[config.mk]
export PLATFORM = asap7
export DESIGN_NAME = fifo_stream_drain_flat
export DESIGN_NICKNAME = d
export VERILOG_FILES = /design/src/rtl/fifo_stream_drain_pkg.sv /design/src/rtl/fifo_if.sv /design/src/rtl/fifo_drain_skid.sv /design/src/rtl/fifo_stream_drain.sv /design/src/flat_wrapper.sv
export SDC_FILE = /design/constraint.sdc
export NUM_CORES = 1
export LEC_CHECK = 0
export ABC_CLOCK_PERIOD_IN_PS = 210
export CORE_MARGIN = 0.5
export CORE_UTILIZATION = 45
export CORNER = BC
export CTS_CLUSTER_DIAMETER = 50
export CTS_CLUSTER_SIZE = 8
export DETAILED_ROUTE_END_ITERATION = 10
export DONT_BUFFER_PORTS = 1
export PLACE_DENSITY_LB_ADDON = 0.12
export SLEW_MARGIN = 15
export SYNTH_ARGS = -nofsm -noshare
export SYNTH_HDL_FRONTEND = slang
export SYNTH_SLANG_ARGS = --single-unit
[constraint.sdc]
# times in ps, capacitances in fF
create_clock -name clk -period 210 [get_ports clk]
set_input_delay 10.5 -clock clk [delete_from_list [all_inputs] [get_ports clk]]
set_output_delay 10.5 -clock clk [all_outputs]
set_load 5 [all_outputs]
[src/rtl/fifo_stream_drain_pkg.sv]
// Shared types and helpers for the FIFO read-side stream drain.
package fifo_stream_drain_pkg;

    typedef enum logic [1:0] {
        IDLE   = 2'd0,
        RUN    = 2'd1,
        FINISH = 2'd2,
        DRAIN  = 2'd3
    } drain_state_t;

    function automatic int beat_width(input int burst_len);
        return (burst_len <= 1) ? 1 : $clog2(burst_len);
    endfunction

endpackage

[src/rtl/fifo_if.sv]
// FIFO port bundle: the consumer side uses the master modport.
interface fifo_if #(
    parameter int DATA_WIDTH = 32
);
    logic                  wen;
    logic [DATA_WIDTH-1:0] wdata;
    logic                  ren;
    logic [DATA_WIDTH-1:0] rdata;
    logic                  rvalid;
    logic                  empty;
    logic                  full;
    logic                  almost_full;
    logic                  almost_empty;

    modport master (
        output wen, wdata, ren,
        input  rdata, rvalid, empty, full, almost_full, almost_empty
    );

    modport slave (
        input  wen, wdata, ren,
        output rdata, rvalid, empty, full, almost_full, almost_empty
    );
endinterface

[src/rtl/fifo_drain_skid.sv]
// Two-entry output buffer absorbing words that arrive while the stream stalls.
module fifo_drain_skid
    import fifo_stream_drain_pkg::*;
#(
    parameter int DATA_WIDTH = 32
) (
    input  logic                  clk,
    input  logic                  rst,
    input  logic                  push,
    input  logic [DATA_WIDTH-1:0] push_data,
    input  logic                  pop,
    output logic [1:0]            count,
    output logic [DATA_WIDTH-1:0] head_data,
    output logic                  head_valid
);

    logic [DATA_WIDTH-1:0] mem [2];
    logic                  wr_ptr;
    logic                  rd_ptr;

    always_ff @(posedge clk) begin
        if (rst) begin
            for (int unsigned i = 0; i < 2; i++) begin
                mem[i] <= '0;
            end
            wr_ptr <= 1'b0;
            rd_ptr <= 1'b0;
            count  <= '0;
        end else begin
            if (push) begin
                mem[wr_ptr] <= push_data;
                wr_ptr      <= ~wr_ptr;
            end
            if (pop) begin
                rd_ptr <= ~rd_ptr;
            end
            count <= count + 2'(push) - 2'(pop);
        end
    end

    assign head_valid = (count != 2'd0);
    assign head_data  = head_valid ? mem[rd_ptr] : '0;

endmodule

[src/rtl/fifo_stream_drain.sv]
// FIFO read-side consumer: credit-based reads, burst-framed valid/ready output.
// Optional statistics counters are enabled by defining FIFO_STREAM_DRAIN_STATS_EN.
module fifo_stream_drain
    import fifo_stream_drain_pkg::*;
#(
    parameter int DATA_WIDTH = 32,
    parameter int BURST_LEN  = 8
) (
    input  logic                  clk,
    input  logic                  rst,
    fifo_if.master                fifo,
    input  logic                  enable,
    output logic [DATA_WIDTH-1:0] m_tdata,
    output logic                  m_tvalid,
    input  logic                  m_tready,
    output logic                  m_tlast,
    output logic                  idle,
    output logic                  err
`ifdef FIFO_STREAM_DRAIN_STATS_EN
    ,
    output logic [31:0]           words_out,
    output logic [31:0]           bursts_out
`endif
);

    localparam int              BW   = beat_width(BURST_LEN);
    localparam logic [BW-1:0]   LAST = BW'(BURST_LEN - 1);

    drain_state_t  state, state_nxt;
    logic          rd_allowed;
    logic          inflight;
    logic          post_rst;
    logic          pop;
    logic          push;
    logic          ren;
    logic [1:0]    count;
    logic [2:0]    credit;
    logic [BW-1:0] beat;
    logic [BW-1:0] iss;
    logic [BW-1:0] iss_nxt;

    assign pop    = m_tvalid & m_tready;
    assign credit = 3'(count) + 3'(inflight) - 3'(pop);
    assign ren    = rd_allowed & ~fifo.empty & (credit < 3'd2);
    assign push   = fifo.rvalid & inflight & ~post_rst;

    assign fifo.ren   = ren;
    assign fifo.wen   = 1'b0;
    assign fifo.wdata = '0;

    assign iss_nxt = ren ? ((iss == LAST) ? '0 : iss + 1'b1) : iss;

    fifo_drain_skid #(
        .DATA_WIDTH(DATA_WIDTH)
    ) u_skid (
        .clk       (clk),
        .rst       (rst),
        .push      (push),
        .push_data (fifo.rdata),
        .pop       (pop),
        .count     (count),
        .head_data (m_tdata),
        .head_valid(m_tvalid)
    );

    assign m_tlast = m_tvalid & (beat == LAST);
    assign idle    = (state == IDLE);

    // Boundary decisions use the post-issue counter so a read issued in the
    // same cycle as the stop request is still accounted to its burst.
    always_comb begin
        state_nxt  = state;
        rd_allowed = 1'b0;
        case (state)
            IDLE: begin
                if (enable) state_nxt = RUN;
            end
            RUN: begin
                rd_allowed = 1'b1;
                if (!enable) state_nxt = (iss_nxt == '0) ? DRAIN : FINISH;
            end
            FINISH: begin
                rd_allowed = 1'b1;
                if (enable)              state_nxt = RUN;
                else if (iss_nxt == '0)  state_nxt = DRAIN;
            end
            DRAIN: begin
                if (count == 2'd0 && !inflight) state_nxt = IDLE;
            end
            default: state_nxt = IDLE;
        endcase
    end

    always_ff @(posedge clk) begin
        if (rst) begin
            state    <= IDLE;
            inflight <= 1'b0;
            post_rst <= 1'b1;
            err      <= 1'b0;
            beat     <= '0;
            iss      <= '0;
        end else begin
            state    <= state_nxt;
            inflight <= ren;
            post_rst <= 1'b0;
            iss      <= iss_nxt;
            if (fifo.rvalid && !inflight && !post_rst) err <= 1'b1;
            if (pop) beat <= (beat == LAST) ? '0 : beat + 1'b1;
        end
    end

`ifdef FIFO_STREAM_DRAIN_STATS_EN
    always_ff @(posedge clk) begin
        if (rst) begin
            words_out  <= '0;
            bursts_out <= '0;
        end else begin
            if (pop)            words_out  <= words_out + 32'd1;
            if (pop && m_tlast) bursts_out <= bursts_out + 32'd1;
        end
    end
`endif

endmodule

[src/flat_wrapper.sv]
// flat-port wrapper written by rule: the top's interface ports become plain ports
module fifo_stream_drain_flat import fifo_stream_drain_pkg::*;
#(
    parameter int DATA_WIDTH = 32,
    parameter int BURST_LEN  = 8
)
  (clk, rst, enable, m_tdata, m_tvalid, m_tready, m_tlast, idle, err, fifo_wen, fifo_wdata, fifo_ren, fifo_rdata, fifo_rvalid, fifo_empty, fifo_full, fifo_almost_full, fifo_almost_empty);
  fifo_if #(.DATA_WIDTH(DATA_WIDTH)) fifo_i ();
  input  logic clk;
  input  logic rst;
  input  logic enable;
  output logic [DATA_WIDTH-1:0] m_tdata;
  output logic m_tvalid;
  input  logic m_tready;
  output logic m_tlast;
  output logic idle;
  output logic err;
  output wire logic [$bits(fifo_i.wen)-1:0] fifo_wen;
  output wire logic [$bits(fifo_i.wdata)-1:0] fifo_wdata;
  output wire logic [$bits(fifo_i.ren)-1:0] fifo_ren;
  input wire logic [$bits(fifo_i.rdata)-1:0] fifo_rdata;
  input wire logic [$bits(fifo_i.rvalid)-1:0] fifo_rvalid;
  input wire logic [$bits(fifo_i.empty)-1:0] fifo_empty;
  input wire logic [$bits(fifo_i.full)-1:0] fifo_full;
  input wire logic [$bits(fifo_i.almost_full)-1:0] fifo_almost_full;
  input wire logic [$bits(fifo_i.almost_empty)-1:0] fifo_almost_empty;
  assign fifo_wen = fifo_i.wen;
  assign fifo_wdata = fifo_i.wdata;
  assign fifo_ren = fifo_i.ren;
  assign fifo_i.rdata = fifo_rdata;
  assign fifo_i.rvalid = fifo_rvalid;
  assign fifo_i.empty = fifo_empty;
  assign fifo_i.full = fifo_full;
  assign fifo_i.almost_full = fifo_almost_full;
  assign fifo_i.almost_empty = fifo_almost_empty;
  fifo_stream_drain #(.DATA_WIDTH(DATA_WIDTH), .BURST_LEN(BURST_LEN)) u_core (.clk(clk), .rst(rst), .fifo(fifo_i), .enable(enable), .m_tdata(m_tdata), .m_tvalid(m_tvalid), .m_tready(m_tready), .m_tlast(m_tlast), .idle(idle), .err(err));
endmodule
; ---- Word-level counts from Yosys, hierarchy flattened
; Memories as Yosys holds them, arrays and structs flattened. A register that Yosys moved wholly into a read port is not among the register bits.
; Cells that the tools add are included.
; Widths: inputs -> output; s select.
[classes]
addsub = 6
muxes = 22
magnitude_cmp = 1
n_reduce_logical = 12
eq_ne = 9
bitwise_logic = 10
[op_table]
columns = cell, count
row1 = $mux 32, 2
row2 = $reduce_or 32->1, 1
row3 = $mux 1, 11
row4 = $mux 2, 5
row5 = $mux 3, 3
row6 = $pmux 2 s4, 1
row7 = $add 3x1->3 const B, 2
row8 = $and 1x1->1, 6
row9 = $eq 3x3->1 const B, 2
row10 = $eq 2x2->1 const B, 2
row11 = $logic_not 2->1, 2
row12 = $ne 2x2->1 const B, 2
row13 = $not 1->1, 4
row14 = $reduce_and 4->1, 1
row15 = $add 2x1->3, 1
row16 = $logic_and 1x1->1, 3
row17 = $logic_not 3->1, 1
row18 = $lt 3x2->1 const B, 1
row19 = $ne 3x2->1 const B, 1
row20 = $sub 3x1->3, 1
row21 = $add 2x1->2, 1
row22 = $eq 2x1->1 const B, 1
row23 = $logic_not 1->1, 2
row24 = $ne 2x1->1 const B, 1
row25 = 3 further kinds, 3
[word_totals]
register_bits = 15
mem_count = 1
word_cells = 70
ramBits = 64
input_bits = 41
[memory_table]
columns = name, depth, width, rd, rd_clocked_by_memory_dff, wr, line_no
row1 = u_core.u_skid.mem, 2, 32, 1, 1, 2, fifo_drain_skid.sv:17  ; logic [DATA_WIDTH-1:0] mem [2];

; ---- Logic depth before layout (Yosys ltp)
; Gate-level depths: netlist (run 1).
[logic_depth]
depth_word = 10
depth_mapped = 7

; ---- Modules after synthesis
; Synthesis (run 1) repeated with hierarchy kept, for this count alone.
[unflattened]
cells_unflattened = 448
hier_area_um2 = 57.285
[modules_own_cells]
columns = module, cells_per_inst, area_per_inst_um2, instances
row1 = fifo_drain_skid, 348, 45.912, 1
row2 = fifo_stream_drain, 100, 11.372, 1

; ---- Least setup slack after synthesis (run 1)
; Ideal clock, no wire load.
[synth_timing]
path_kind = register to register
start = register u_core.inflight
end = memory u_core.u_skid.mem[1][0]
setup_time_ps = 15.0
setup_slack_ps = 40.5
required_ps = 195.0
n_path_buf = 2
path_stages_with_launch = 8
t_arrival_ps = 154.4
synth_period_minus_slack_ps = 169.5
cell_sequence = DFFHQNx1 > INVx3 > NAND3x2 > OR3x2 > BUFx12f > BUFx12f > OAI21x1 > OA21x2
[synth_rtl]
columns = element, line_no
row1 = "start, declared", fifo_stream_drain.sv:31  ; logic inflight;
row2 = "start signal, assigned", fifo_stream_drain.sv:104  ; inflight <= ren;
row3 = "end, declared", fifo_drain_skid.sv:17

==> summary.txt, run 1 <==
Run status
  • Status: complete, no violations

Critical path
  • Crit-path slowest cell: DFFHQNx1
  • Worst R2R Setup Slack: 2 ps
  • CP bufs+invs: 3
  • Reg2reg path depth: 7
  • CP startpoint: u_core.inflight$_SDFF_PP0_
  • CP Data Required Time: 250 ps
  • Largest stage delay, worst path: 51 ps
  • Endpoint type of the worst setup path: register
  • Critical path fanouts, max: 38
  • Worst-path cell chain: INVx3 > NAND3x2 > OR3x2 > BUFx6f > OAI21x1 > OA21x2 > BUFx2
  • CP Class: reg -> reg
  • Critical Path AT: 248 ps
  • Setup crit start kind: register
  • Reg2reg start: u_core.inflight$_SDFF_PP0_
  • RR Endpoint: u_core.u_skid.mem[1][6]$_SDFFCE_PN0P_
  • Top delay family on crit path: flip-flops

Floorplanning
  • Cell Rows: 41
  • I/O pins: 111
  • Die height: 12.3 um
  • Initial Util: 0.461
  • Die width: 12.3 um
  • Core box area: 124 um2
  • Die ar.: 150 um2

Final layout
  • Filler Cell Count: 724
  • Final core utilization: 0.570
  • Number of diodes: 0
  • Ratio of cells with drive above 1 in the final layout: 0.489
  • Non-filler instance count after layout: 689
  • Area added between synthesis and finish: 23.8%
  • # nets final: 644

STA
  • Final TNS setup: 0 ps
  • Fmax: 4810 MHz
  • Slew HR: 0.491
  • # setup viols final: 0
  • Minimum clock period: 208 ps
  • Period utilisation layout: 0.989
  • Slew Viols, Final: 0
  • Clock Skew: 2.44 ps
  • Worst Tran Pin Value: 163 ps
  • RSZ-0062 raised after global routing: false
  • Hold Vio Cnt, Final: 0
  • Setup ws final: 2.26 ps

Placed design
  • GP Congestion: 0.521
  • Cell count after placement: 499
  • IO buf count: 0
  • DP HPWL: 607 um
  • Pre-CTS setup slack: 29.3 ps

Worst hold path
  • Hold path endpoint: u_core.u_skid.mem[1][7]$_SDFFCE_PN0P_
  • Hold Crit Class: in -> reg
  • Hold Path Stages: 4
  • Hold path start: fifo_rdata[7]

Routing
  • Via density: 5.94
  • DRC errors left: 0
  • Drt wl/cell: 1.52 um
  • DRT iter0 DRCs: 72
  • First-pass DRT Iterations: 4
  • Final ANT Viol Nets: 0
  • Vias: 4090
  • Final WL: 1.05 mm

Run
  • Max-cap violations: 0

Power and ir drop
  • Peak VDD IR: 7630 uV
  • Pwr dens: 16300 nW/um2
  • Leakage: 45.3 nW

GRT
  • GRT overflow: 0
  • Number of global-route vias before repair: 3705
  • GRT Util Overall: 0.0856
  • Pin count of the biggest net entering global routing: 49
  • First-pass GRT wire length: 1.62 mm

CTS
  • Bufs on Longest Clock Path: 2
  • CTS root buffer: BUFx4
  • Worst-Skew Late Latency: 47 ps
  • CTS buffer count: 9
  • Clock tree sinks: 80
  • CTS tree: built
  • Level count of the clock H-tree: 3
  • Clock-pin slew on the worst setup and hold paths: 17 ps

Synth
  • FF+latch count, synth: 80
  • Simple-Gate Fraction of Synth Area: 0.115
  • Netlist area before placement: 57.0 um2
  • Register area share after synthesis: 0.409
  • Largest family of logic cells by synthesized area: compound AO/OA/AOI/OAI gates
  • XOR/XNOR Fraction of Synth Area: 0.0287
  • Synth cell types: 33
  • Syn Area/Cell: 0.130 um2
  • Complex-gate fraction of the synthesized area: 0.286
  • Syn Inst Count: 439
  • Area share of fa/ha/maj cells after synthesis: 0
  • Syn. warnings: 1
## where the power goes
group / total, mW / switching [mW] / internal, mW
clock: 0.364 / 0.196 / 0.168
combinational: 0.186 / 0.102 / 0.0841
sequential: 0.603 / 0.0123 / 0.591
## worst max-delay path by stage
stage,endpoint,slack [ps],cells past startpoint
floorplan,u_core.u_skid.mem[1][0]$_SDFFCE_PN0P_,41,7
global placement,u_core.u_skid.mem[1][2]$_SDFFCE_PN0P_,30,6
detailed placement,u_core.u_skid.mem[1][3]$_SDFFCE_PN0P_,29,6
CTS,fifo_ren,1,5
global route,m_tdata[22],2,3
finish,u_core.u_skid.mem[1][6]$_SDFFCE_PN0P_,2,7
## synthesized netlist by cell type (all sizes together)
| cell | number | share of area |
|---|---|---|
| NOR3 | 2 | 0.0056 |
| NOR2 | 2 | 0.0031 |
| XOR2 | 1 | 0.0028 |
| AO32 | 1 | 0.0020 |
| OA21 | 35 | 0.063 |
| AO22 | 32 | 0.074 |
| AND4 | 2 | 0.0036 |
| AO21 | 3 | 0.0049 |
| AOI221 | 1 | 0.0036 |
| TIELO | 1 | 0.00077 |
| INV | 75 | 0.058 |
| XNOR2 | 9 | 0.026 |
| OR4 | 2 | 0.0036 |
| OAI21 | 34 | 0.070 |
| OA211 | 33 | 0.068 |
| BUF | 64 | 0.10 |
| AND5 | 1 | 0.0020 |
| AND2 | 11 | 0.017 |
| AND3 | 8 | 0.012 |
| DFFHQN | 80 | 0.41 |
| AOI21 | 1 | 0.0020 |
| OR3 | 2 | 0.0033 |
| NAND3 | 1 | 0.0051 |
| NAND2 | 38 | 0.059 |
## tightest hold or removal path, delay by kind of cell
family	cells	cell delay (ps)
buffers and inverters	3	35
AO/OA/AOI/OAI	1	16
## state kept, by name, indices dropped and copies added (netlist names), 2 cells and up, named ones only
signal and cells:
u_core.state 2, u_core.u_skid.mem 64, u_core.u_skid.count 2, u_core.beat 3, u_core.iss 3
## metal layers
layer  track usage  wire length (um)  vias to the layer above
M6               0                 0                        0
M2           0.184               405                     2122
M7               0                 0                        -
M5          0.0413                44                        0
M1               -                 -                     1704
M3           0.165               517                      199
M4          0.0308                83                       65
## cells by family after synthesis
| kind of cell | after synthesis |
|---|---|
| other cells | 1 |
| compound gates | 140 |
| flops | 80 |
| simple gates | 69 |
| buf+inv | 139 |
| xor+xnor | 10 |
## per-stage QoR
step                      hold WS (ps)  power (mW)  cell area, um2
final                             2.35        1.15            70.6
after global routing             0.263        1.19            70.6
after CTS                        -30.9        1.14            65.6
after detailed placement          3.92       0.742            56.0
after global placement            4.69       0.742            56.0
after floorplan                   1.30       0.759            58.4
## what timing repair did
action / CTS / global route
cloned: 0 / 0
setup buffers: 3 / 0
hold endpoints to repair: 80 / 51
pin swaps: 1 / 1
hold buffers: 105 / 67
gates resized for setup: 3 / 4
endpoints found under the setup margin: 27 / 17
## cell usage in the layout (no fill, tap or decap), drive strengths merged
cell type / count
TIELO: 33
AOI21: 1
NAND2: 38
OA211: 33
AO22: 32
XNOR2: 9
NOR2: 2
AND2: 11
AO32: 1
AND5: 1
AO21: 3
AND4: 2
NAND3: 1
OAI21: 34
XOR2: 1
BUF: 198
AND3: 8
OR4: 2
OA21: 35
OR3: 2
NOR3: 2
INV: 77
AOI221: 1
DFFHQN: 80
## area by class of cell
cell class,instances,area (um2),area share
clock inverters,2,0.146,0.00207
tie cells,33,1.44,0.0205
repair buffers,185,13.9,0.197
clock buffers,13,1.46,0.0207
inverters,75,3.32,0.0471
multi-input cells,219,24.5,0.348
flip-flops and latches,80,23.4,0.331
well taps,82,2.39,0.0339
Note: power is estimated with default switching activity, not from simulation.
==> run 2, diff against run 1 <==
--- a/config.mk
+++ b/config.mk
@@ -7,7 +7,7 @@
 export LEC_CHECK = 0
 export ABC_CLOCK_PERIOD_IN_PS = 210
 export CORE_MARGIN = 0.5
-export CORE_UTILIZATION = 45
+export CORE_UTILIZATION = 63
 export CORNER = BC
 export CTS_CLUSTER_DIAMETER = 50
 export CTS_CLUSTER_SIZE = 8
==> run 2 against run 1 <==
  * Via count up 2.5%
  * Sequential power about the same
  * Cell area decreased by 0.10%
  * Worst setup slack gained 6.8 ps
  * Worst hold slack improved by 0.15 ps
  * Clock skew is 1.6 ps higher
  * Count of clock-buffer cells in the layout is 2 lower
  * Non-clock buffer count grew 5
  * Critical path type unchanged
  * Highest routed layer unchanged
==> summary.txt, run 2 (synthesis results as in run 1) <==
Routing
  • Via density: 6.15
  • First-pass DRT Iterations: 4
  • Final ANT Viol Nets: 0
  • Final WL: 1.03 mm
  • Drt wl/cell: 1.51 um
  • Vias: 4192
  • DRC errors left: 0
  • DRT iter0 DRCs: 41

Critical path
  • Crit-path slowest cell: DFFHQNx1
  • RR Endpoint: u_core.u_skid.mem[1][19]$_SDFFCE_PN0P_
  • Reg2reg start: u_core.inflight$_SDFF_PP0_
  • CP bufs+invs: 3
  • Largest stage delay, worst path: 53 ps
  • Setup crit start kind: register
  • Worst R2R Setup Slack: 9 ps
  • Critical path fanouts, max: 36
  • Critical Path AT: 241 ps
  • Reg2reg path depth: 7
  • CP Data Required Time: 250 ps
  • CP Class: reg -> reg
  • Top delay family on crit path: flip-flops
  • Endpoint type of the worst setup path: register
  • Worst-path cell chain: INVx3 > NAND3x2 > OR3x2 > BUFx6f > OAI21x1 > OA21x2 > BUFx2

STA
  • RSZ-0062 raised after global routing: false
  • Fmax: 4980 MHz
  • # setup viols final: 0
  • Final TNS setup: 0 ps
  • Minimum clock period: 201 ps
  • Worst Tran Pin Value: 166 ps
  • Slew HR: 0.482
  • Clock Skew: 4.05 ps
  • Slew Viols, Final: 0
  • Period utilisation layout: 0.957
  • Hold Vio Cnt, Final: 0

Final layout
  • Area added between synthesis and finish: 23.7%
  • Commonest non-fill, non-tap cells in the layout: 184 x BUFx2, 77 x DFFHQNx1, 74 x INVx1
  • Final core utilization: 0.790
  • # nets final: 649
  • Max reg flops: 64
  • Commonest non-fill, non-tap cell in the layout: BUFx2
  • Ratio of cells with drive above 1 in the final layout: 0.490
  • Biggest regs: u_core.u_skid.mem: 64 flops, u_core.beat: 3 flops, u_core.iss: 3 flops
  • Filler Cell Count: 431
  • Largest Register: u_core.u_skid.mem
  • Final Cell Area: 70.5 um2
  • Number of diodes: 0

CTS
  • Level count of the clock H-tree: 3
  • CTS buffer count: 9
  • Clock tree sinks: 80
  • CTS root buffer: BUFx2
  • CTS tree: built
  • Worst-Skew Late Latency: 47 ps
  • Clock-pin slew on the worst setup and hold paths: 29 ps
  • Bufs on Longest Clock Path: 2

Worst hold path
  • Hold Crit Class: in -> reg
  • Hold path start: fifo_rdata[8]
  • Hold Path Stages: 4
  • Hold path endpoint: u_core.u_skid.mem[1][8]$_SDFFCE_PN0P_

Power and ir drop
  • Pwr dens: 16100 nW/um2
  • Leakage: 45.7 nW
  • Peak VDD IR: 5570 uV

GRT
  • Number of global-route vias before repair: 3620
  • Pin count of the biggest net entering global routing: 38
  • GRT overflow: 0
  • First-pass GRT wire length: 1.53 mm
  • GRT Util Overall: 0.106

Run
  • Max-cap violations: 0

Floorplanning
  • Die ar.: 110 um2
  • I/O pins: 111
  • Cell Rows: 35
  • Initial Util: 0.638
  • Core box area: 89.3 um2
  • Die width: 10.5 um
  • Die height: 10.5 um

Placed design
  • DP HPWL: 582 um
  • Post-DP Area: 55.7 um2
  • IO buf count: 0
  • GP Congestion: 0.531

Run status
  • Status: complete, no violations
run 2: cell type report:
cell class,instances,area (um2),share of cell area
inverter,75,3.31,0.0469
multi-input combinational,219,24.5,0.347
sequential,80,23.4,0.331
clock inverter,4,0.321,0.00455
tie,33,1.44,0.0205
timing repair buffer,190,14.4,0.204
tap,70,2.04,0.0289
clock buffer,11,1.17,0.0165
run 2: worst register-to-register path, stage by stage, from the launching register on:
cell and delay, ps:
DFFHQNx1 53, INVx3 13, NAND3x2 13, OR3x2 31
BUFx6f 24, OAI21x1 29, OA21x2 19, BUFx2 13
run 2: report_power, final:
group	switching, mW	internal, mW
clock	0.205	0.139
sequential	0.0133	0.590
combinational	0.101	0.0863
total	0.320	0.815
run 2: how the worst max path moves through the flow:
stage                                           start                                endpoint  cells after the start
floorplan                  u_core.inflight$_SDFF_PP0_   u_core.u_skid.mem[1][0]$_SDFFCE_PN0P_                      7
global placement    u_core.u_skid.count[1]$_SDFF_PP0_       u_core.u_skid.count[0]$_SDFF_PP0_                      5
detailed placement  u_core.u_skid.count[1]$_SDFF_PP0_       u_core.u_skid.count[0]$_SDFF_PP0_                      5
CTS                 u_core.u_skid.count[0]$_SDFF_PP0_                             m_tdata[28]                      3
global route               u_core.inflight$_SDFF_PP0_  u_core.u_skid.mem[1][19]$_SDFFCE_PN0P_                      7
finish                     u_core.inflight$_SDFF_PP0_  u_core.u_skid.mem[1][19]$_SDFFCE_PN0P_                      7
run 2: repair_timing:
action | in CTS | in global routing
pin swaps | 0 | 1
hold buffers | 102 | 72
endpoints found under the hold margin | 80 | 53
resized for setup | 2 | 0
setup buffers | 0 | 7
endpoints found under the setup margin | 27 | 33
run 2: stage by stage:
| step | hold WS [ps] | setup WS, ps | power [mW] | std cells |
|---|---|---|---|---|
| after floorplan | 1.30 | 40.5 | 0.759 | 471 |
| after global placement | 3.25 | 31.8 | 0.742 | 486 |
| after detailed placement | 4.76 | 29.6 | 0.743 | 486 |
| after CTS | -32.4 | 0.744 | 1.11 | 603 |
| after global routing | 0.900 | 4.01 | 1.16 | 682 |
| final | 2.49 | 9.02 | 1.14 | 682 |
run 2: layer usage:
metal	up-vias	GRT usage	wire length [um]
M7	-	0	0
M6	0	0	0
M5	0	0.0347	35
M4	63	0.0375	104
M3	219	0.222	533
M2	2196	0.223	359
M1	1714	-	-
